This design was run with a modified .lib file in place of the original IHP SG13G2 PDK's. Gate delays, capacitances and power were changed (see the excerpt below), so these are not the results of the original IHP SG13G2. The PDK's .lef, .gds and wire RC files are unchanged.

File: src/rtl/bkm_pkg.sv
// Shared definitions for the BKM L-mode digit generator: digit encoding,
// controller state type and the default selection thresholds.
package bkm_pkg;

  typedef logic [1:0] digit_t;

  localparam digit_t D_ZERO = 2'b00;
  localparam digit_t D_POS  = 2'b01;
  localparam digit_t D_NEG  = 2'b10;

  typedef enum logic [0:0] {
    IDLE = 1'b0,
    RUN  = 1'b1
  } state_t;

  // Thresholds are expressed in 1/16 units of the residual.
  localparam int TX_DEFAULT = 5;
  localparam int TY_DEFAULT = 8;
  localparam int SEL_FRAC   = 4;

  // A residual far below zero needs a +1 digit to pull it back, and vice versa.
  function automatic digit_t select_digit(input int r, input int t);
    digit_t d;
    if (r <= -t) begin
      d = D_POS;
    end else if (r >= t) begin
      d = D_NEG;
    end else begin
      d = D_ZERO;
    end
    return d;
  endfunction

endpackage

File: src/rtl/bkm_l_digit_gen_if.sv
// E0 load stream plus digit output stream of the BKM L-mode digit generator.
// Optional macro BKM_LGEN_SAT_EN adds the sticky sat_flag signal.
interface bkm_l_digit_gen_if #(
  parameter int W = 32,
  parameter int N = 24
) ();
  import bkm_pkg::*;

  localparam int IDX_W = $clog2(N);

  logic             in_valid;
  logic             in_ready;
  logic [W-1:0]     ex_in;
  logic [W-1:0]     ey_in;
  logic             out_valid;
  logic             out_ready;
  digit_t           d_x;
  digit_t           d_y;
  logic [IDX_W-1:0] d_idx;
  logic             d_last;
`ifdef BKM_LGEN_SAT_EN
  logic             sat_flag;
`endif

  // master: the digit generator itself (consumes E0, produces digits)
  modport master (
    input  in_valid, ex_in, ey_in, out_ready,
    output in_ready, out_valid, d_x, d_y, d_idx, d_last
`ifdef BKM_LGEN_SAT_EN
    , output sat_flag
`endif
  );

  modport slave (
    output in_valid, ex_in, ey_in, out_ready,
    input  in_ready, out_valid, d_x, d_y, d_idx, d_last
`ifdef BKM_LGEN_SAT_EN
    , input sat_flag
`endif
  );

endinterface

File: src/rtl/bkm_l_digit_sel.sv
// Combinational BKM L-mode digit selection from truncated residual windows
// (sign, integer and 4 fractional bits, i.e. values in 1/16 units).
module bkm_l_digit_sel
  import bkm_pkg::*;
#(
  parameter int WIN = 8,
  parameter int TX  = TX_DEFAULT,
  parameter int TY  = TY_DEFAULT
) (
  input  logic signed [WIN-1:0] rx,
  input  logic signed [WIN-1:0] ry,
  output digit_t                d_x,
  output digit_t                d_y
);

  logic signed [WIN-1:0] win [2];
  digit_t                dsel [2];

  assign win[0] = rx;
  assign win[1] = ry;

  for (genvar gi = 0; gi < 2; gi++) begin : g_sel
    localparam int THR = (gi == 0) ? TX : TY;
    assign dsel[gi] = select_digit(int'(win[gi]), THR);
  end

  assign d_x = dsel[0];
  assign d_y = dsel[1];

endmodule

File: src/rtl/bkm_l_digit_gen.sv
// Iterative BKM L-mode digit generator: loads E0 and streams N digit pairs.
// Optional macro BKM_LGEN_SAT_EN: saturating residual update and sat_flag.
module bkm_l_digit_gen
  import bkm_pkg::*;
#(
  parameter int W    = 32,
  parameter int FRAC = 28,
  parameter int N    = 24,
  parameter int TX   = TX_DEFAULT,
  parameter int TY   = TY_DEFAULT
) (
  input logic                clk,
  input logic                rst,
  bkm_l_digit_gen_if.master  bus
);

  localparam int IDX_W = $clog2(N);
  localparam int WIDE  = W + 3;
  localparam int WIN   = W - FRAC + SEL_FRAC;
  localparam logic [IDX_W-1:0] LAST_IDX = IDX_W'(N - 1);
  localparam logic signed [WIDE-1:0] ONE = WIDE'(64'sd1 <<< FRAC);

  state_t                  state_reg;
  logic [IDX_W-1:0]        n_reg;
  digit_t                  dx_reg;
  digit_t                  dy_reg;
  logic signed [W-1:0]     ex_reg;
  logic signed [W-1:0]     ey_reg;

  logic signed [W-1:0]     r_cur [2];
  digit_t                  d_cur [2];
  logic signed [W-1:0]     r_upd [2];
  logic signed [W-1:0]     ex_next;
  logic signed [W-1:0]     ey_next;
  digit_t                  sel_dx;
  digit_t                  sel_dy;

  function automatic logic signed [WIDE-1:0] scale(input logic signed [WIDE-1:0] v,
                                                   input digit_t d);
    logic signed [WIDE-1:0] r;
    case (d)
      D_POS:   r = v;
      D_NEG:   r = -v;
      default: r = '0;
    endcase
    return r;
  endfunction

  assign r_cur[0] = ex_reg;
  assign r_cur[1] = ey_reg;
  assign d_cur[0] = dx_reg;
  assign d_cur[1] = dy_reg;

`ifdef BKM_LGEN_SAT_EN
  localparam logic signed [WIDE-1:0] SAT_MAX = WIDE'((64'sd1 <<< (W - 1)) - 1);
  localparam logic signed [WIDE-1:0] SAT_MIN = WIDE'(-(64'sd1 <<< (W - 1)));
  logic upd_sat [2];
  logic sat_reg;
`endif

  // E_{n+1} = 2*(E_n + d_n + (d_n*E_n) >>> n), one lane per component.
  // Real lane: x*dx - y*dy; imag lane: y*dx + x*dy.
  for (genvar gi = 0; gi < 2; gi++) begin : g_comp
    logic signed [WIDE-1:0] own_ext;
    logic signed [WIDE-1:0] oth_ext;
    logic signed [WIDE-1:0] own_term;
    logic signed [WIDE-1:0] cross_term;
    logic signed [WIDE-1:0] prod;
    logic signed [WIDE-1:0] sum;
    logic signed [WIDE-1:0] dbl;

    assign own_ext    = WIDE'(r_cur[gi]);
    assign oth_ext    = WIDE'(r_cur[1 - gi]);
    assign own_term   = scale(own_ext, d_cur[0]);
    assign cross_term = scale(oth_ext, d_cur[1]);
    assign prod       = (gi == 0) ? (own_term - cross_term) : (own_term + cross_term);
    assign sum        = own_ext + scale(ONE, d_cur[gi]) + (prod >>> n_reg);
    // W+3 bits hold the doubled sum exactly for any W-bit residual.
    assign dbl        = sum <<< 1;

`ifdef BKM_LGEN_SAT_EN
    assign upd_sat[gi] = (dbl > SAT_MAX) || (dbl < SAT_MIN);
    assign r_upd[gi]   = (dbl > SAT_MAX) ? W'(SAT_MAX) :
                         (dbl < SAT_MIN) ? W'(SAT_MIN) : W'(dbl);
`else
    assign r_upd[gi]   = W'(dbl);
`endif
  end

  // In IDLE the selector sees E0, in RUN it sees E_{n+1}, so the digit for
  // the next output is registered alongside its residual.
  assign ex_next = (state_reg == IDLE) ? $signed(bus.ex_in) : r_upd[0];
  assign ey_next = (state_reg == IDLE) ? $signed(bus.ey_in) : r_upd[1];

  bkm_l_digit_sel #(
    .WIN (WIN),
    .TX  (TX),
    .TY  (TY)
  ) u_sel (
    .rx  (ex_next[W-1 -: WIN]),
    .ry  (ey_next[W-1 -: WIN]),
    .d_x (sel_dx),
    .d_y (sel_dy)
  );

  always_ff @(posedge clk) begin
    if (rst) begin
      state_reg <= IDLE;
      n_reg     <= '0;
      dx_reg    <= D_ZERO;
      dy_reg    <= D_ZERO;
      ex_reg    <= '0;
      ey_reg    <= '0;
`ifdef BKM_LGEN_SAT_EN
      sat_reg   <= 1'b0;
`endif
    end else begin
      case (state_reg)
        IDLE: begin
          if (bus.in_valid) begin
            state_reg <= RUN;
            n_reg     <= '0;
            ex_reg    <= ex_next;
            ey_reg    <= ey_next;
            dx_reg    <= sel_dx;
            dy_reg    <= sel_dy;
`ifdef BKM_LGEN_SAT_EN
            sat_reg   <= 1'b0;
`endif
          end
        end
        RUN: begin
          if (bus.out_ready) begin
            if (n_reg == LAST_IDX) begin
              state_reg <= IDLE;
              n_reg     <= '0;
              dx_reg    <= D_ZERO;
              dy_reg    <= D_ZERO;
            end else begin
              n_reg     <= n_reg + IDX_W'(1);
              ex_reg    <= ex_next;
              ey_reg    <= ey_next;
              dx_reg    <= sel_dx;
              dy_reg    <= sel_dy;
`ifdef BKM_LGEN_SAT_EN
              sat_reg   <= sat_reg | upd_sat[0] | upd_sat[1];
`endif
            end
          end
        end
        default: state_reg <= IDLE;
      endcase
    end
  end

  assign bus.in_ready  = (state_reg == IDLE);
  assign bus.out_valid = (state_reg == RUN);
  assign bus.d_x       = dx_reg;
  assign bus.d_y       = dy_reg;
  assign bus.d_idx     = n_reg;
  assign bus.d_last    = (state_reg == RUN) && (n_reg == LAST_IDX);
`ifdef BKM_LGEN_SAT_EN
  assign bus.sat_flag  = sat_reg;
`endif

endmodule

File: src/flat_wrapper.sv
// flat-port wrapper written by rule: the top's interface ports become plain ports
module bkm_l_digit_gen_flat import bkm_pkg::*;
#(
  parameter int W    = 32,
  parameter int FRAC = 28,
  parameter int N    = 24,
  parameter int TX   = TX_DEFAULT,
  parameter int TY   = TY_DEFAULT
)
  (clk, rst, bus_in_valid, bus_ex_in, bus_ey_in, bus_out_ready, bus_in_ready, bus_out_valid, bus_d_x, bus_d_y, bus_d_idx, bus_d_last);
  bkm_l_digit_gen_if #(.W(W), .N(N)) bus_i ();
  input logic clk;
  input logic rst;
  input wire logic [$bits(bus_i.in_valid)-1:0] bus_in_valid;
  input wire logic [$bits(bus_i.ex_in)-1:0] bus_ex_in;
  input wire logic [$bits(bus_i.ey_in)-1:0] bus_ey_in;
  input wire logic [$bits(bus_i.out_ready)-1:0] bus_out_ready;
  output wire logic [$bits(bus_i.in_ready)-1:0] bus_in_ready;
  output wire logic [$bits(bus_i.out_valid)-1:0] bus_out_valid;
  output wire logic [$bits(bus_i.d_x)-1:0] bus_d_x;
  output wire logic [$bits(bus_i.d_y)-1:0] bus_d_y;
  output wire logic [$bits(bus_i.d_idx)-1:0] bus_d_idx;
  output wire logic [$bits(bus_i.d_last)-1:0] bus_d_last;
  assign bus_i.in_valid = bus_in_valid;
  assign bus_i.ex_in = bus_ex_in;
  assign bus_i.ey_in = bus_ey_in;
  assign bus_i.out_ready = bus_out_ready;
  assign bus_in_ready = bus_i.in_ready;
  assign bus_out_valid = bus_i.out_valid;
  assign bus_d_x = bus_i.d_x;
  assign bus_d_y = bus_i.d_y;
  assign bus_d_idx = bus_i.d_idx;
  assign bus_d_last = bus_i.d_last;
  bkm_l_digit_gen #(.W(W), .FRAC(FRAC), .N(N), .TX(TX), .TY(TY)) u_core (.clk(clk), .rst(rst), .bus(bus_i));
endmodule
File: config.mk
export PLATFORM = ihp-sg13g2
export DESIGN_NAME = bkm_l_digit_gen_flat
export DESIGN_NICKNAME = d
export VERILOG_FILES = /design/src/rtl/bkm_pkg.sv /design/src/rtl/bkm_l_digit_gen_if.sv /design/src/rtl/bkm_l_digit_sel.sv /design/src/rtl/bkm_l_digit_gen.sv /design/src/flat_wrapper.sv
export SDC_FILE = /design/constraint.sdc
export NUM_CORES = 1
export LEC_CHECK = 0
export ABC_CLOCK_PERIOD_IN_PS = 3400
export BUFFER_PORTS_ARGS = -buffer_cell sg13g2_buf_2
export CAP_MARGIN = 10
export CORE_MARGIN = 20
export CORE_UTILIZATION = 49
export CTS_CLUSTER_SIZE = 7
export DETAILED_ROUTE_END_ITERATION = 6
export LIB_FILES = /design/modified/sg13g2_stdcell_typ_1p20V_25C.lib
export PLACE_DENSITY = 0.67
export SYNTH_ARGS = -nofsm -noshare
export SYNTH_HDL_FRONTEND = slang
export SYNTH_SLANG_ARGS = --single-unit
File: constraint.sdc
create_clock -name clk -period 3.4 [get_ports clk]
set_input_delay 0.34 -clock clk [delete_from_list [all_inputs] [get_ports clk]]
set_output_delay 0.34 -clock clk [all_outputs]
set_load 0.1 [all_outputs]
File: ihp-sg13g2_excerpts/config.mk
# Some lines of ihp-sg13g2/config.mk
# A value set with ?= is a default, which the design's own settings replace.
export DONT_USE_CELLS += \
sg13g2_lgcp_1 \
sg13g2_sighold \
sg13g2_slgcp_1 \
sg13g2_dfrbp_2
export IO_PLACER_V ?= Metal2
export IO_PLACER_H ?= Metal3
export CORE_MARGIN ?= 17.5
export PLACE_DENSITY ?= 0.65
export MIN_ROUTING_LAYER    ?= Metal2
export MAX_ROUTING_LAYER    ?= Metal5
File: ihp-sg13g2_excerpts/tech.lef
# Some lines of ihp-sg13g2/lef/sg13g2_tech.lef
LAYER Metal2
  TYPE ROUTING ;
  DIRECTION VERTICAL ;
  PITCH 0.48 ;
  WIDTH 0.20 ;
END Metal2
LAYER Metal3
  TYPE ROUTING ;
  DIRECTION HORIZONTAL ;
  PITCH 0.42 ;
  WIDTH 0.20 ;
END Metal3
LAYER Metal4
  TYPE ROUTING ;
  DIRECTION VERTICAL ;
  PITCH 0.48 ;
  WIDTH 0.20 ;
END Metal4
LAYER Metal5
  TYPE ROUTING ;
  DIRECTION HORIZONTAL ;
  PITCH 0.42 ;
  WIDTH 0.20 ;
END Metal5
# Some lines of ihp-sg13g2/lef/sg13g2_stdcell.lef
SITE CoreSite
  CLASS CORE ;
  SIZE 0.48 BY 3.78 ;
END CoreSite
File: ihp-sg13g2_excerpts/setRC.tcl
# Some lines of ihp-sg13g2/setRC.tcl
# kohm/um and pF/um, for estimates until the routed wires are extracted.
set_layer_rc -layer Metal2 -resistance 2.53519E-03 -capacitance 1.69121E-04
set_layer_rc -layer Metal3 -resistance 1.54329E-03 -capacitance 1.82832E-04
set_layer_rc -layer Metal4 -resistance 6.31424E-04 -capacitance 1.66454E-04
set_layer_rc -layer Metal5 -resistance 6.84051E-04 -capacitance 8.57431E-05
set_wire_rc -signal -resistance 2.07259E-03 -capacitance 1.73072E-04
set_wire_rc -clock -resistance 2.48603E-03 -capacitance 1.44812E-04
File: ihp-sg13g2_excerpts/modified/cells.lib
/* Modified .lib (not the original IHP SG13G2 values) */
/* An excerpt, not the whole library; the values are the modified ones that the flow read. It holds,
   for a selection of cell families, the type with the most total area after synthesis (run 1). It
   also covers part of the worst setup path after synthesis (run 1). Some of that path's arcs have
   their delay table, with only the index points near the path's slews and loads. Of an arc's
   conditions, only those that set its delay on the path are kept. Further tables are examples, with
   their first few index points only. Other cells, attributes and tables are omitted. */
/* /design/modified/sg13g2_stdcell_typ_1p20V_25C.lib (modified) */
library (sg13g2_stdcell_typ_1p20V_25C) {
  delay_model : table_lookup;
  capacitive_load_unit (1,pf);
  leakage_power_unit : "1pW";
  time_unit : "1ns";
  voltage_unit : "1V";
  input_threshold_pct_fall : 50;
  input_threshold_pct_rise : 50;
  nom_voltage : 1.2;
  output_threshold_pct_fall : 50;
  output_threshold_pct_rise : 50;
  slew_lower_threshold_pct_fall : 20;
  slew_lower_threshold_pct_rise : 20;
  slew_upper_threshold_pct_fall : 80;
  slew_upper_threshold_pct_rise : 80;
  power_lut_template (POWER_7x7ds1) {
    variable_1 : input_transition_time;
    variable_2 : total_output_net_capacitance;
  }
  lu_table_template (TIMING_DELAY_7x7ds1) {
    variable_1 : input_net_transition;
    variable_2 : total_output_net_capacitance;
  }
  power_lut_template (passive_POWER_7x1ds1) {
    variable_1 : input_transition_time;
  }
  cell (sg13g2_a21oi_1) {
    area : 9.072;
    cell_leakage_power : 90.4368;
    pin (Y) {
      direction : "output";
      function : "!((A1*A2)+B1)";
    }
    pin (A1) {
      direction : "input";
      capacitance : 0.00301392;
    }
    pin (A2) {
      direction : "input";
      capacitance : 0.00304949;
    }
    pin (B1) {
      direction : "input";
      capacitance : 0.00287829;
    }
  }
  cell (sg13g2_a221oi_1) {
    area : 14.5152;
    pin (Y) {
      direction : "output";
      function : "!((A1*A2)+(B1*B2)+C1)";
      timing () {
        related_pin : "B2";
        timing_sense : negative_unate;
        timing_type : combinational;
        when : "(A1 * !A2 * B1 * !C1)";
        cell_rise (TIMING_DELAY_7x7ds1) {
          index_1 ("0.0186, 0.0966, 0.174");
          index_2 ("0.001, 0.0234, 0.039");
          values ( \
            "0.0622549, 0.178002, 0.257609", \
            "0.0790349, 0.195802, 0.275602", \
            "0.0913436, 0.211318, 0.291215" \
          );
        }
      }
    }
    pin (A1) {
      direction : "input";
      capacitance : 0.00296655;
    }
    pin (A2) {
      direction : "input";
      capacitance : 0.00300247;
    }
    pin (B1) {
      direction : "input";
      capacitance : 0.00292453;
    }
    pin (B2) {
      direction : "input";
      capacitance : 0.00302059;
    }
    pin (C1) {
      direction : "input";
      capacitance : 0.0028559;
    }
  }
  cell (sg13g2_and2_1) {
    area : 9.072;
    cell_leakage_power : 108.712;
    pin (X) {
      direction : "output";
      function : "(A*B)";
    }
    pin (A) {
      direction : "input";
      capacitance : 0.0021866;
    }
    pin (B) {
      direction : "input";
      capacitance : 0.00218106;
    }
  }
  cell (sg13g2_and4_1) {
    area : 14.5152;
    pin (X) {
      direction : "output";
      function : "(A*B*C*D)";
      timing () {
        related_pin : "D";
        timing_sense : positive_unate;
        timing_type : combinational;
        cell_rise (TIMING_DELAY_7x7ds1) {
          index_1 ("0.0186, 0.0966, 0.174");
          index_2 ("0.001, 0.0234");
          values ( \
            "0.131289, 0.209164", \
            "0.157562, 0.235797", \
            "0.176858, 0.256077" \
          );
        }
      }
    }
    pin (A) {
      direction : "input";
      capacitance : 0.002038;
    }
    pin (B) {
      direction : "input";
      capacitance : 0.00214638;
    }
    pin (C) {
      direction : "input";
      capacitance : 0.00214242;
    }
    pin (D) {
      direction : "input";
      capacitance : 0.00214927;
    }
  }
  cell (sg13g2_buf_1) {
    area : 7.2576;
    cell_leakage_power : 113.627;
    pin (X) {
      direction : "output";
      function : "A";
    }
    pin (A) {
      direction : "input";
      capacitance : 0.00181071;
    }
  }
  cell (sg13g2_buf_8) {
    area : 23.5872;
    pin (X) {
      direction : "output";
      function : "A";
      timing () {
        related_pin : "A";
        timing_sense : positive_unate;
        timing_type : combinational;
        cell_rise (TIMING_DELAY_7x7ds1) {
          index_1 ("0.0186, 0.0966");
          index_2 ("0.001, 0.1872");
          values ( \
            "0.0374332, 0.0862364", \
            "0.0627646, 0.112356" \
          );
        }
      }
    }
    pin (A) {
      direction : "input";
      capacitance : 0.00685262;
    }
  }
  cell (sg13g2_dfrbpq_1) {
    area : 48.9888;
    cell_leakage_power : 316.52;
    pin (Q) {
      direction : "output";
      function : "IQ";
      timing () {
        related_pin : "CLK";
        timing_sense : non_unate;
        timing_type : rising_edge;
        cell_rise (TIMING_DELAY_7x7ds1) {
          index_1 ("0.0186, 0.0966, 0.174");
          index_2 ("0.039, 0.0648, 0.108");
          values ( \
            "0.14568, 0.185208, 0.250956", \
            "0.166724, 0.206055, 0.271847", \
            "0.180769, 0.220095, 0.285866" \
          );
        }
      }
    }
    pin (CLK) {
      direction : "input";
      capacitance : 0.00293586;
      internal_power () {
        rise_power (passive_POWER_7x1ds1) {
          index_1 ("0.0186, 0.0966");
          values ( \
            "0.0197738, 0.0190823" \
          );
        }
      }
    }
    pin (D) {
      direction : "input";
      capacitance : 0.0015048;
    }
    pin (RESET_B) {
      direction : "input";
      capacitance : 0.00539186;
    }
    ff (IQ,IQN) {
      clear : "RESET_B'";
      clocked_on : "CLK";
      next_state : "D";
    }
  }
  cell (sg13g2_inv_1) {
    area : 5.4432;
    cell_leakage_power : 53.5527;
    pin (Y) {
      direction : "output";
      function : "!(A)";
      timing () {
        related_pin : "A";
        timing_sense : negative_unate;
        timing_type : combinational;
        cell_rise (TIMING_DELAY_7x7ds1) {
          index_1 ("0.0186, 0.0966");
          index_2 ("0.001, 0.0234");
          values ( \
            "0.0125445, 0.0517871", \
            "0.0242984, 0.0777012" \
          );
        }
      }
    }
    pin (A) {
      direction : "input";
      capacitance : 0.00255203;
    }
  }
  cell (sg13g2_mux2_1) {
    area : 18.144;
    pin (X) {
      direction : "output";
      function : "(!S*A0)+(S*A1)";
      timing () {
        related_pin : "S";
        timing_sense : negative_unate;
        timing_type : combinational;
        when : "(A0 * !A1)";
        cell_fall (TIMING_DELAY_7x7ds1) {
          index_1 ("0.0186, 0.0966");
          index_2 ("0.001, 0.0234, 0.039");
          values ( \
            "0.121974, 0.180122, 0.211914", \
            "0.151353, 0.209437, 0.241336" \
          );
        }
      }
    }
    pin (A0) {
      direction : "input";
      capacitance : 0.00280836;
    }
    pin (A1) {
      direction : "input";
      capacitance : 0.00291346;
    }
    pin (S) {
      direction : "input";
      capacitance : 0.00510081;
    }
  }
  cell (sg13g2_mux4_1) {
    area : 38.1024;
    cell_leakage_power : 339.432;
    pin (X) {
      direction : "output";
      function : "(A0*(!S0*!S1))+(A1*(S0*!S1))+(A2*(!S0*S1))+(A3*(S0*S1))";
    }
    pin (A0) {
      direction : "input";
      capacitance : 0.00281022;
    }
    pin (A1) {
      direction : "input";
      capacitance : 0.00278734;
    }
    pin (A2) {
      direction : "input";
      capacitance : 0.00280886;
    }
    pin (A3) {
      direction : "input";
      capacitance : 0.00287124;
    }
    pin (S0) {
      direction : "input";
      capacitance : 0.00833127;
    }
    pin (S1) {
      direction : "input";
      capacitance : 0.00506823;
    }
  }
  cell (sg13g2_nand2_1) {
    area : 7.2576;
    cell_leakage_power : 45.4975;
    pin (Y) {
      direction : "output";
      function : "!(A*B)";
    }
    pin (A) {
      direction : "input";
      capacitance : 0.00303023;
    }
    pin (B) {
      direction : "input";
      capacitance : 0.00312703;
    }
  }
  cell (sg13g2_nand3_1) {
    area : 9.072;
    pin (Y) {
      direction : "output";
      function : "!(A*B*C)";
      timing () {
        related_pin : "A";
        timing_sense : negative_unate;
        timing_type : combinational;
        cell_fall (TIMING_DELAY_7x7ds1) {
          index_1 ("0.0186, 0.0966, 0.174");
          index_2 ("0.001, 0.0234, 0.039");
          values ( \
            "0.0228434, 0.0937264, 0.142119", \
            "0.0360987, 0.112882, 0.16155", \
            "0.0445293, 0.131211, 0.180842" \
          );
        }
      }
    }
    pin (A) {
      direction : "input";
      capacitance : 0.00302376;
    }
    pin (B) {
      direction : "input";
      capacitance : 0.00315996;
    }
    pin (C) {
      direction : "input";
      capacitance : 0.00312813;
    }
  }
  cell (sg13g2_nor2_1) {
    area : 7.2576;
    cell_leakage_power : 87.0697;
    pin (Y) {
      direction : "output";
      function : "!(A+B)";
      internal_power () {
        related_pin : "B";
        rise_power (POWER_7x7ds1) {
          index_1 ("0.0186, 0.0966, 0.174");
          index_2 ("0.001, 0.0234, 0.039");
          values ( \
            "0.00382171, 0.00453653, 0.00454082", \
            "0.00367899, 0.00410317, 0.00416394", \
            "0.00394263, 0.00406532, 0.0040979" \
          );
        }
      }
    }
    pin (A) {
      direction : "input";
      capacitance : 0.00304068;
    }
    pin (B) {
      direction : "input";
      capacitance : 0.00291906;
    }
  }
  cell (sg13g2_nor2b_1) {
    area : 9.072;
    pin (Y) {
      direction : "output";
      function : "!(A+!B_N)";
      timing () {
        related_pin : "B_N";
        timing_sense : positive_unate;
        timing_type : combinational;
        cell_rise (TIMING_DELAY_7x7ds1) {
          index_1 ("0.0186, 0.0966");
          index_2 ("0.001, 0.0234");
          values ( \
            "0.0503234, 0.142239", \
            "0.0738003, 0.165889" \
          );
        }
      }
    }
    pin (A) {
      direction : "input";
      capacitance : 0.00292348;
    }
    pin (B_N) {
      direction : "input";
      capacitance : 0.00226593;
    }
  }
  cell (sg13g2_o21ai_1) {
    area : 9.072;
    cell_leakage_power : 141.837;
    pin (Y) {
      direction : "output";
      function : "!((A1+A2)*B1)";
      timing () {
        related_pin : "A1";
        timing_sense : negative_unate;
        timing_type : combinational;
        cell_fall (TIMING_DELAY_7x7ds1) {
          index_1 ("0.0186, 0.0966, 0.174, 0.3294");
          index_2 ("0.001, 0.0234");
          values ( \
            "0.0342936, 0.104624", \
            "0.054177, 0.130651", \
            "0.0665156, 0.152661", \
            "0.0824878, 0.188366" \
          );
        }
      }
    }
    pin (A1) {
      direction : "input";
      capacitance : 0.00276467;
    }
    pin (A2) {
      direction : "input";
      capacitance : 0.00273929;
    }
    pin (B1) {
      direction : "input";
      capacitance : 0.0026319;
    }
  }
  cell (sg13g2_or2_1) {
    area : 9.072;
    cell_leakage_power : 65.4901;
    pin (X) {
      direction : "output";
      function : "(A+B)";
    }
    pin (A) {
      direction : "input";
      capacitance : 0.00192563;
    }
    pin (B) {
      direction : "input";
      capacitance : 0.00179175;
    }
  }
  cell (sg13g2_or4_1) {
    area : 14.5152;
    pin (X) {
      direction : "output";
      function : "(A+B+C+D)";
      timing () {
        related_pin : "D";
        timing_sense : positive_unate;
        timing_type : combinational;
        cell_rise (TIMING_DELAY_7x7ds1) {
          index_1 ("0.0186, 0.0966");
          index_2 ("0.001, 0.0234");
          values ( \
            "0.0419576, 0.0904382", \
            "0.0690181, 0.118175" \
          );
        }
      }
    }
    pin (A) {
      direction : "input";
      capacitance : 0.00201852;
    }
    pin (B) {
      direction : "input";
      capacitance : 0.00194778;
    }
    pin (C) {
      direction : "input";
      capacitance : 0.00192222;
    }
    pin (D) {
      direction : "input";
      capacitance : 0.00185819;
    }
  }
  cell (sg13g2_tiehi) {
    area : 7.2576;
    cell_leakage_power : 45.2916;
    pin (L_HI) {
      direction : "output";
      function : "1";
    }
  }
  cell (sg13g2_xnor2_1) {
    area : 14.5152;
    cell_leakage_power : 218.139;
    pin (Y) {
      direction : "output";
      function : "!(A^B)";
      timing () {
        related_pin : "A";
        timing_sense : non_unate;
        timing_type : combinational;
        cell_rise (TIMING_DELAY_7x7ds1) {
          index_1 ("0.0186, 0.0966");
          index_2 ("0.001, 0.0234, 0.039");
          values ( \
            "0.0348135, 0.119306, 0.176862", \
            "0.0524402, 0.139893, 0.197683" \
          );
        }
      }
      internal_power () {
        related_pin : "B";
        rise_power (POWER_7x7ds1) {
          index_1 ("0.0186, 0.0966, 0.174");
          index_2 ("0.001, 0.0234, 0.039");
          values ( \
            "0.0136025, 0.0135459, 0.0132373", \
            "0.0130259, 0.0132955, 0.0132299", \
            "0.0130354, 0.0133193, 0.0132253" \
          );
        }
      }
    }
    pin (A) {
      direction : "input";
      capacitance : 0.00421634;
    }
    pin (B) {
      direction : "input";
      capacitance : 0.00381623;
    }
  }
}
(results with the modified .lib)
### Use of the excerpt's cells after synthesis (run 1)

Instances and area:

| library cell | number | area (sq um) |
|---|---|---|
| dfrbpq_1 | 74 | 3625.2 |
| nor2_1 | 472 | 3425.6 |
| xnor2_1 | 217 | 3149.8 |
| nand2_1 | 402 | 2917.6 |
| buf_1 | 396 | 2874.0 |
| a21oi_1 | 314 | 2848.6 |
| o21ai_1 | 310 | 2812.3 |
| a221oi_1 | 144 | 2090.2 |
| mux4_1 | 46 | 1752.7 |
| mux2_1 | 87 | 1578.5 |
| nand3_1 | 173 | 1569.5 |
| and2_1 | 107 | 970.7 |
| or2_1 | 81 | 734.8 |
| buf_8 | 27 | 636.9 |
| inv_1 | 105 | 571.5 |
| or4_1 | 38 | 551.6 |
| nor2b_1 | 51 | 462.7 |
| and4_1 | 31 | 450.0 |
| tiehi | 1 | 7.3 |
| types not in the excerpt (25) | 1120 | 12934.1 |
| total | 4196 | 45963.5 |

### Worst setup path after synthesis (run 1), arc by arc

Ideal clock, no wire load.

| start of the path | value |
|---|---|
| kind | register to register |
| launch clock arrival | 0.0000 ns |

Arc by arc:

| library cell | pins | edge in and out | slew at the input (ns) | fanout | load (pF) | arc delay (ns) | arrival at the output (ns) |
|---|---|---|---|---|---|---|---|
| dfrbpq_1 | CLK to Q | rise to rise | 0.0000 | 2 | 0.1021 | 0.2370 | 0.2370 |
| buf_2 | A to X | rise to rise | 0.2303 | 2 | 0.0109 | 0.0981 | 0.3352 |
| buf_8 | A to X | rise to rise | 0.0287 | 10 | 0.0263 | 0.0474 | 0.3825 |
| nor2b_1 | B_N to Y | rise to rise | 0.0181 | 1 | 0.0031 | 0.0587 | 0.4412 |
| buf_4 | A to X | rise to rise | 0.0315 | 10 | 0.0282 | 0.0670 | 0.5083 |
| nand3_1 | A to Y | rise to fall | 0.0304 | 3 | 0.0090 | 0.0503 | 0.5586 |
| a22oi_1 | B1 to Y | fall to rise | 0.0522 | 3 | 0.0068 | 0.0608 | 0.6194 |
| or4_1 | D to X | rise to rise | 0.0580 | 2 | 0.0055 | 0.0654 | 0.6848 |
| and4_1 | D to X | rise to rise | 0.0264 | 1 | 0.0031 | 0.1412 | 0.8259 |
| buf_4 | A to X | rise to rise | 0.0368 | 6 | 0.0183 | 0.0635 | 0.8894 |
| o21ai_1 | A1 to Y | rise to fall | 0.0243 | 1 | 0.0021 | 0.0391 | 0.9285 |
| buf_2 | A to X | fall to fall | 0.0247 | 3 | 0.0089 | 0.0499 | 0.9785 |
| [... 17 more ...] | -- | -- | -- | -- | -- | -- | -- |
| a221oi_1 | B2 to Y | rise to fall | 0.0499 | 3 | 0.0089 | 0.0558 | 2.3164 |
| a221oi_1 | B2 to Y | fall to rise | 0.0570 | 3 | 0.0087 | 0.1104 | 2.4268 |
| o21ai_1 | A1 to Y | rise to fall | 0.1031 | 3 | 0.0073 | 0.0769 | 2.5037 |
| and4_2 | B to X | fall to fall | 0.0514 | 2 | 0.0088 | 0.1031 | 2.6068 |
| nor3_2 | A to Y | fall to rise | 0.0306 | 1 | 0.0070 | 0.0703 | 2.6770 |
| buf_8 | A to X | rise to rise | 0.0571 | 6 | 0.0246 | 0.0562 | 2.7332 |
| a21oi_2 | A1 to Y | rise to fall | 0.0184 | 1 | 0.0030 | 0.0233 | 2.7565 |
| a221oi_1 | B2 to Y | fall to rise | 0.0187 | 1 | 0.0052 | 0.0837 | 2.8402 |
| mux2_1 | S to X | rise to fall | 0.0775 | 1 | 0.0026 | 0.1483 | 2.9885 |
| o21ai_1 | A2 to Y | fall to rise | 0.0300 | 3 | 0.0081 | 0.0837 | 3.0722 |
| and2_1 | A to X | rise to rise | 0.0862 | 1 | 0.0028 | 0.0939 | 3.1661 |
| o21ai_1 | A1 to Y | rise to fall | 0.0263 | 1 | 0.0015 | 0.0379 | 3.2040 |

| at the end point | value |
|---|---|
| data arrival time | 3.2040 ns |
| data required time | 3.3347 ns |
| path slack | 0.1307 ns |

(results with the modified .lib)
==> results of run 1 <==
-- synthesized netlist by cell type (all sizes together) --
library cell  count
a21o            100
a21oi           323
a221oi          144
a22oi           115
and2            109
and3             50
and4             32
buf             695
dfrbpq           74
inv             106
mux2             89
mux4             46
nand2           404
nand2b           74
nand3           173
nand3b           30
nand4            72
nor2            477
nor2b            53
nor3            172
nor4             96
o21ai           310
or2              82
or3              49
or4              38
tiehi             1
xnor2           217
xor2             65
-- critical path: cells and delay by family (launching register included) --
kind,cells,cell delay (ns)
buffers and inverters,34,1.60
AOI/OAI and AO/OA,10,0.73
and+or+nand+nor,5,0.42
xor gates and xnor gates,3,0.22
muxes,3,0.40
DFF,1,0.17
-- per-layer routing --
metal	wire (um)	up-vias	track usage [%]
Metal1	-	16340	-
Metal2	62830	16040	36.34
Metal3	67390	2611	25.49
Metal4	23060	159	2.364
Metal5	2229	-	0.5213
-- cells by family (layout without fill, tap and decap cells) --
group,after synthesis,in the layout,synth area share [%]
other cells,1,74,0.01579
buf+inv,801,1654,15.71
mux,135,135,7.334
xor+xnor,282,282,8.906
flops,74,74,7.887
compound gates,992,992,22.63
simple gates,1911,1911,37.52
-- final timing paths --
check | cells after the start | from | slack (ns) | endpoint
worst max-delay path | 55 | u_core.bus.d_y[0] | -0.22 | u_core.bus.d_y[1]
worst min-delay path | 2 | u_core.ey_reg[31] | 0.17 | u_core.ey_reg[31]
worst max register to register | 55 | u_core.bus.d_y[0] | -0.22 | u_core.bus.d_y[1]
worst min register to register | 2 | u_core.ey_reg[31] | 0.17 | u_core.ey_reg[31]
-- repair_timing --
| action | CTS | global route |
|---|---|---|
| gates resized for setup | 50 | 102 |
| setup endpoints to repair | 22 | 35 |
| hold endpoints to repair | 0 | 0 |
| pin swaps | 76 | 128 |
| setup buffers | 107 | 119 |
-- stage by stage --
step / instance area [um2] / setup TNS, ns / cells
after floorplan: 46500 / 0 / 4269
after global placement: 49880 / -0.9214 / 4896
after detailed placement: 49880 / -1.707 / 4896
after CTS: 51760 / -0.1873 / 5025
after global routing: 52940 / -5.712 / 5122
final: 52940 / -2.053 / 5122
-- layout make-up --
class | instances | share of cell area, %
Multi-Input combinational cell | 3320 | 66.99
Timing Repair Buffer | 1525 | 22.40
Sequential cell | 74 | 6.875
Clock buffer | 23 | 1.621
Inverter | 106 | 1.097
Tie cell | 74 | 1.014
-- cells in the final DEF (no fill, tap or decap), types with 17 or more instances in the layout --
cell type / n
sg13g2_nor4_2: 26
sg13g2_nand2_1: 395
sg13g2_a21o_1: 99
sg13g2_nand2b_1: 74
sg13g2_nand4_1: 72
sg13g2_and4_1: 29
sg13g2_nor4_1: 70
sg13g2_or3_1: 48
sg13g2_a21oi_1: 299
sg13g2_a221oi_1: 144
sg13g2_nor3_1: 142
sg13g2_xnor2_1: 217
sg13g2_or2_1: 81
sg13g2_buf_16: 17
sg13g2_nor3_2: 30
sg13g2_tiehi: 74
sg13g2_xor2_1: 65
sg13g2_or4_1: 38
sg13g2_a21oi_2: 24
sg13g2_mux4_1: 46
sg13g2_o21ai_1: 310
sg13g2_inv_1: 104
sg13g2_and2_1: 104
sg13g2_mux2_1: 82
sg13g2_a22oi_1: 115
sg13g2_nand3_1: 173
sg13g2_and3_1: 45
sg13g2_buf_2: 308
sg13g2_dfrbpq_1: 66
sg13g2_nor2b_1: 49
sg13g2_nand3b_1: 30
sg13g2_nor2_1: 464
sg13g2_buf_1: 1200
==> flow_metrics.tcl, run 1 <==
set metrics [dict create \
    violations "fanout limit, setup timing" \
    timing.final.max_slew_violations 0 \
    number_of_max_fanout_violations_in_the_final_report 1 \
    clock_sink_total 74 \
    design.core.area_mm2 0.09246 \
    core.rowCount 80 \
    timing.critical_path.mode_cell "sg13g2_buf_1" \
    vias_per_cell 6.863 \
    global_route.overflow_total 0 \
    drtPass1Iterations 5 \
    placement.io_buffers 79 \
    drive_gt1_share_pct 9.508 \
    start_to_end_type_of_the_worst_setup_path "flip-flop to flip-flop" \
    highest_net_fanout_along_the_worst_path 7 \
    syn_avg_cell_area_um2 10.96 \
    number_of_global_route_vias_before_repair 31330 \
    dieWidth_um 346.3 \
    final_critical_path_setup_slack_ns -0.2205 \
    register_area_mm2 0.003640 \
    postLayoutCoreUtil_pct 57.26 \
    cts_root_buf "sg13g2_buf_16" \
    rsz0062_at_grt "true" \
    finalHoldViolations 0 \
    global_route.usage.total_pct 15.87 \
    ys_ff_latch 74 \
    dp.final_hpwl_um 130600 \
    cts-hold-fix-buffers 0 \
    max_cap_violations 0 \
    critical-path-slowest-cell "sg13g2_mux4_1" \
    multi_input_area_mm2 0.03547 \
    slowest_delay_ns 0.19 \
    wl_per_cell_um 30.36 \
    nets 5186 \
    cts-buffers-inserted 17 \
    worstPathArrival_ns 3.67 \
    slew-limit-headroom_pct 78.60 \
    period_minus_slack_ns 3.621 \
    synthTopCellsByArea "sg13g2_dfrbpq_1, sg13g2_nor2_1, sg13g2_xnor2_1" \
    timing.critical_path.from_type "flip-flop" \
    status "finished, violations left" \
    floorplan.initialDensity_pct 49.72 \
    floorplan.io_pins 80 \
    register_clock_pin_slew_on_the_reported_worst_setup_and_hold_paths_ns 0.02 \
    fill_cells 5629 \
    syn_area_mm2 0.04597 \
    area_delta_synth_final_pct 15.17 \
    tritoncts "built" \
    yosysSeqAreaShare_pct 7.887 \
    grt_first_pass_wirelength_um 222300 \
    die_area_mm2 0.1199 \
    antenna_found_initial 0 \
    timing_worst_slew_pin_value_ns 0.5367 \
    clock_network_latency_to_the_later_pin_of_the_worst_skew_pair_ns 0.13 \
    setup_viol 17 \
    post-route-period-util_pct 106.5 \
    route.detailed.drc 0 \
    timing.hold.ws_ns 0.1692 \
    postRouteWirelength_um 155500 \
    diodes 0 \
    post-place-ws_ns -0.1969 \
    routed-via-count 35150 \
    dr.first_iter.drc_count 3735 \
    die_y_um 346.3 \
    synth_cells 4196 \
    hp-class "flip-flop to flip-flop" \
    timing.fmax_mhz 276.2 \
    ant_nets 0 \
    maximum_number_of_pins_on_one_net_before_global_route_repair 17 \
    netlist_cell_types 44 \
    gp_congestion 0.6580 \
    crit_required_ns 3.45 \
    synth_top_area_share_pct 7.887 \
    clock_skew_ns 0.008856 \
    clock_tree.buffer_depth 2 \
    yosysWarningCount 1 \
    setup.worst_path.end_class "flip-flop" \
    htree_levels 4 \
    synthDominantAreaCellType "sg13g2_dfrbpq_1" \
    n_tap_cell 0 \
]
Power of run 1 is not shown: default switching activity piles up to over one toggle a cycle in this logic, so the estimate is an artifact.
==> run 2: changes to the inputs <==
ABC_CLOCK_PERIOD_IN_PS = 3200   (was 3400)
clock period = 3.2 ns   (was 3.4 ns; I/O delays follow)
(results with the modified .lib)
==> run 2 against run 1 <==
  * The run still ends with fanout limit, setup timing unresolved
  * Wire length increased by 6.7%
  * Critical path depth decreased by 1
  * Clock-buffer cell count increased by 9
  * Worst setup slack got worse by 0.28 ns
  * Die area unchanged
  * Worst hold slack improved by 0.022 ns
  * Global-route usage increased by 1.0 points
  * Largest cell class unchanged
==> flow_metrics.tcl, run 2 (synthesis gave the netlist of run 1 again) <==
set metrics [dict create \
    register_area_mm2 0.003640 \
    die_y_um 346.3 \
    drtPass1Iterations 6 \
    clock_sink_total 74 \
    htree_levels 4 \
    placement.io_buffers 79 \
    tritoncts "built" \
    violations "fanout limit, setup timing" \
    worstPathArrival_ns 3.77 \
    area_delta_synth_final_pct 25.12 \
    diodes 0 \
    layout.cell_area.non_filler_mm2 0.05751 \
    timing_worst_slew_pin_value_ns 0.4282 \
    vias_per_cell 6.660 \
    highest_net_fanout_along_the_worst_path 5 \
    cts-buffers-inserted 17 \
    ant_nets 0 \
    rsz0062_at_grt "true" \
    gp_congestion 0.6348 \
    fill_cells 5292 \
    setup.worst_path.end_class "flip-flop" \
    max_cap_violations 0 \
    global_route.usage.total_pct 16.88 \
    cts_root_buf "sg13g2_buf_16" \
    wl_per_cell_um 29.17 \
    period_minus_slack_ns 3.702 \
    timing.fmax_mhz 270.1 \
    design.core.area_mm2 0.09246 \
    number_of_global_route_vias_before_repair 33940 \
    route.detailed.drc 0 \
    layout.cells.most_common "sg13g2_buf_1" \
    floorplan.initialDensity_pct 49.72 \
    hp-class "flip-flop to flip-flop" \
    nets 5746 \
    routed-via-count 37900 \
    slew-limit-headroom_pct 82.92 \
    layout_common_cells "sg13g2_buf_1, sg13g2_nor2_1, sg13g2_nand2_1, sg13g2_buf_2, sg13g2_o21ai_1" \
    critical-path-slowest-cell "sg13g2_or4_1" \
    placed_area_mm2 0.05297 \
    setup_viol 36 \
    n_tap_cell 0 \
    die_area_mm2 0.1199 \
    timing.critical_path.mode_cell "sg13g2_buf_1" \
    dr.first_iter.drc_count 3527 \
    postLayoutCoreUtil_pct 62.20 \
    number_of_max_fanout_violations_in_the_final_report 1 \
    floorplan.io_pins 80 \
    timing.hold.ws_ns 0.1910 \
    dp.final_hpwl_um 134700 \
    global_route.overflow_total 0 \
    dieWidth_um 346.3 \
    drive_gt1_share_pct 10.72 \
    post-route-period-util_pct 115.7 \
    post-place-ws_ns -0.5343 \
    grt_first_pass_wirelength_um 237700 \
    clock_skew_ns 0.01044 \
    multi_input_area_mm2 0.03569 \
    core.rowCount 80 \
    postRouteWirelength_um 166000 \
    crit_required_ns 3.26 \
    maximum_number_of_pins_on_one_net_before_global_route_repair 17 \
    clock_network_latency_to_the_later_pin_of_the_worst_skew_pair_ns 0.14 \
    start_to_end_type_of_the_worst_setup_path "flip-flop to flip-flop" \
    slowest_delay_ns 0.20 \
    status "finished, violations left" \
    timing.critical_path.from_type "flip-flop" \
    clock_tree.buffer_depth 2 \
    antenna_found_initial 0 \
    register_clock_pin_slew_on_the_reported_worst_setup_and_hold_paths_ns 0.02 \
    finalHoldViolations 0 \
    final_critical_path_setup_slack_ns -0.5018 \
    timing.final.max_slew_violations 0 \
]
run 2: changes by cell type in the layout (fill, tap and decap cells not counted), moves of 4 or more:
cell | before | now
sg13g2_nor3_1 | 142 | 138
sg13g2_nor4_1 | 70 | 65
sg13g2_buf_2 | 308 | 383
sg13g2_buf_1 | 1200 | 1685
sg13g2_a21oi_2 | 24 | 41
sg13g2_a21oi_1 | 299 | 282
sg13g2_nor3_2 | 30 | 34
sg13g2_nor2_1 | 464 | 455
sg13g2_nor4_2 | 26 | 31
sg13g2_nor2_2 | 13 | 22
sg13g2_buf_4 | 11 | 18
run 2: path summary, 6_finish.rpt:
kind                     start                 to  slack [ns]  cells after the start
max           u_core.ey_reg[2]  u_core.ey_reg[16]       -0.50                     54
min          u_core.ey_reg[25]  u_core.ey_reg[25]        0.19                      2
max reg2reg   u_core.ey_reg[2]  u_core.ey_reg[16]       -0.50                     54
min reg2reg  u_core.ey_reg[25]  u_core.ey_reg[25]        0.19                      2
run 2: final cells by class:
| class | count | share of cell area (%) |
|---|---|---|
| Clock buffer | 32 | 1.606 |
| Multi-Input combinational cell | 3320 | 62.05 |
| Tie cell | 74 | 0.9338 |
| Timing Repair Buffer | 2085 | 28.07 |
| Inverter | 106 | 1.013 |
| Sequential cell | 74 | 6.328 |
run 2: stage by stage:
stage / instances / setup TNS, ns
after global placement: 5306 / -4.962
after CTS: 5570 / -1.971
after global routing: 5691 / -11.87
final: 5691 / -7.372
after floorplan: 4269 / 0
after detailed placement: 5306 / -6.417
run 2: metal layers:
| layer | GRT usage, % | vias up | routed length (um) |
|---|---|---|---|
| Metal5 | 0.5917 | - | 2847 |
| Metal4 | 5.131 | 239 | 28990 |
| Metal3 | 25.90 | 3179 | 68980 |
| Metal2 | 37.52 | 16990 | 65180 |
| Metal1 | - | 17500 | - |
run 2: timing repair:
item / 4_1_cts / 5_1_grt
setup buffers: 244 / 171
gates resized for setup: 112 / 118
setup endpoints to repair: 34 / 45
hold buffers: 0 / 0
pin swaps: 148 / 172
run 2: worst max-delay path, delay by kind of cell, from the launching register on:
family / cells / cell delay [ns]
buf+inv: 32 / 1.75
mux: 1 / 0.14
xor+xnor: 3 / 0.27
flops: 1 / 0.10
simple gates: 9 / 0.82
compound gates: 9 / 0.55
Power of run 2 is left out for the same reason.
==> run 3: changes to the inputs <==
CORE_UTILIZATION = 41   (was 49)
CTS_BUF_LIST = sg13g2_buf_4 sg13g2_buf_8   (was unset)
PLACE_DENSITY = unset   (was 0.67)
(results with the modified .lib)
==> run 3 against run 2 <==
  * The flow still finishes with violations (fanout limit, setup timing)
  * Worst hold slack worse by 0.035 ns
  * Flip-flop and latch count stayed put
  * Largest cell class unchanged
  * Sequential share of layout area is 0.085 points lower
  * Non-clock buffer count is 151 higher
  * First-iteration DRC count is 1.8% lower
  * Critical path type unchanged
  * Clock skew is 0.0050 ns lower
  * Die area is 17% higher
  * Worst setup slack better by 0.14 ns
==> flow_metrics.tcl, run 3 (synthesis gave the netlist of run 1 again) <==
set metrics [dict create \
    rrSetupSlack_ns -0.36 \
    critical_path.top_delay_family "simple AND/OR/NAND/NOR gates" \
    layout_common_cells "sg13g2_buf_1, sg13g2_buf_2, sg13g2_nor2_1, sg13g2_nand2_1, sg13g2_o21ai_1" \
    cts-buffers-inserted 17 \
    period_minus_slack_ns 3.562 \
    clock_skew_ns 0.005461 \
    grt_first_pass_wirelength_um 240100 \
    global_route.overflow_total 0 \
    clock_tree.buffer_depth 2 \
    placed_area_mm2 0.05493 \
    setup_viol 27 \
    layout.cell_area.non_filler_mm2 0.05832 \
    timing_worst_slew_pin_value_ns 0.4813 \
    design.core.area_mm2 0.1100 \
    layout.cells.most_common "sg13g2_buf_1" \
    postLayoutCoreUtil_pct 53.01 \
    cts_root_buf "sg13g2_buf_8" \
    worstPathArrival_ns 3.65 \
    violations "fanout limit, setup timing" \
    rsz0062_at_grt "true" \
    highest_net_fanout_along_the_worst_path 7 \
    clock_sink_total 74 \
    wl_metal3_um 73250 \
    number_of_global_route_vias_before_repair 34230 \
    cts-hold-fix-buffers 0 \
    antenna_found_initial 0 \
    wl_metal4_um 23980 \
    max_cap_violations 0 \
    wl_per_cell_um 28.38 \
    die_y_um 374.8 \
    routed-via-count 37750 \
    timing.hold.ws_ns 0.1559 \
    htree_levels 4 \
    n_tap_cell 0 \
    slew-limit-headroom_pct 80.80 \
    core.rowCount 87 \
    crit_buf_inv 10 \
    floorplan.initialDensity_pct 41.78 \
    register_clock_pin_slew_on_the_reported_worst_setup_and_hold_paths_ns 0.02 \
    critical-path-slowest-cell "sg13g2_and4_2" \
    timing.final.max_slew_violations 0 \
    vias_per_cell 6.461 \
    maximum_number_of_pins_on_one_net_before_global_route_repair 17 \
    drive_gt1_share_pct 11.64 \
    dr.first_iter.drc_count 3463 \
    tritoncts "built" \
    post-route-period-util_pct 111.3 \
    clock_network_latency_to_the_later_pin_of_the_worst_skew_pair_ns 0.15 \
    timing.critical_path.from_type "flip-flop" \
    diodes 0 \
    gp_congestion 0.6273 \
    ant_nets 0 \
    postRouteWirelength_um 165800 \
    nets 5897 \
    drtPass1Iterations 6 \
    metal2_length_um 66900 \
    status "finished, violations left" \
    dieWidth_um 374.8 \
    start_to_end_type_of_the_worst_setup_path "flip-flop to flip-flop" \
    timing.fmax_mhz 280.7 \
    area_delta_synth_final_pct 26.87 \
    finalHoldViolations 0 \
    setup.worst_path.end_class "flip-flop" \
    hp-class "flip-flop to flip-flop" \
    slowest_delay_ns 0.21 \
    dp.final_hpwl_um 139400 \
    floorplan.io_pins 80 \
    placement.io_buffers 79 \
    number_of_max_fanout_violations_in_the_final_report 1 \
    final_critical_path_setup_slack_ns -0.3622 \
    die_area_mm2 0.1405 \
    crit_required_ns 3.28 \
    global_route.usage.total_pct 14.54 \
    route.detailed.drc 0 \
]
==> run 3: cell types whose count changed in the layout (fill, tap and decap cells not counted), moves of 4 or more <==
cell            delta
sg13g2_buf_1      +72
sg13g2_buf_16     -17
sg13g2_buf_2      +75
sg13g2_buf_8      +15
sg13g2_inv_1      +11
sg13g2_nand2_1     +6
sg13g2_nand2_2     -6
sg13g2_nor2_1      -4
sg13g2_nor2_2      +4
==> run 3: worst paths after layout <==
check,cells after the start,to,from
setup / recovery,38,u_core.ey_reg[28],u_core.ex_reg[0]
hold / removal,2,u_core.ey_reg[31],u_core.ey_reg[31]
setup reg to reg,38,u_core.ey_reg[28],u_core.ex_reg[0]
hold reg to reg,2,u_core.ey_reg[31],u_core.ey_reg[31]
==> run 3: worst reg2reg max path: cells and delay by family, from the launching register on <==
kind	cells	stage delay [ns]
and+or+nand+nor	13	1.29
buffers and inverters	10	0.72
AOI/OAI and AO/OA	12	0.97
DFF	1	0.11
xor gates and xnor gates	1	0.07
muxes	2	0.32
==> run 3: timing repair <==
action	in CTS	in global routing
pin swaps	103	165
gates resized for setup	74	137
setup buffers	179	109
setup endpoints to repair	26	52
==> run 3: metrics by stage <==
step / setup TNS [ns] / std cells / setup WS, ns
global route: -10.73 / 5842 / -0.4933
CTS: -2.505 / 5760 / -0.1903
detailed placement: -6.126 / 5555 / -0.4425
global placement: -5.201 / 5555 / -0.4382
finish: -5.810 / 5842 / -0.3622
floorplan: 0 / 4269 / 0.02044
==> run 3: final cells by class <==
type / count / area (um2)
Clock buffer: 23 / 488.1
Inverter: 106 / 578.8
Timing Repair Buffer: 2236 / 17320
Sequential cell: 74 / 3642
Clock inverter: 9 / 48.99
Tie cell: 74 / 537.1
Multi-Input combinational cell: 3320 / 35710
Fill cell: 6825 / 51700
==> run 3: per-layer routing <==
| layer | GRT usage, % | part of all wire, % |
|---|---|---|
| Metal4 | 3.136 | 14 |
| Metal5 | 0.3263 | 1.0 |
| Metal2 | 32.15 | 40 |
| Metal3 | 23.61 | 44 |
Power of run 3 is left out for the same reason.
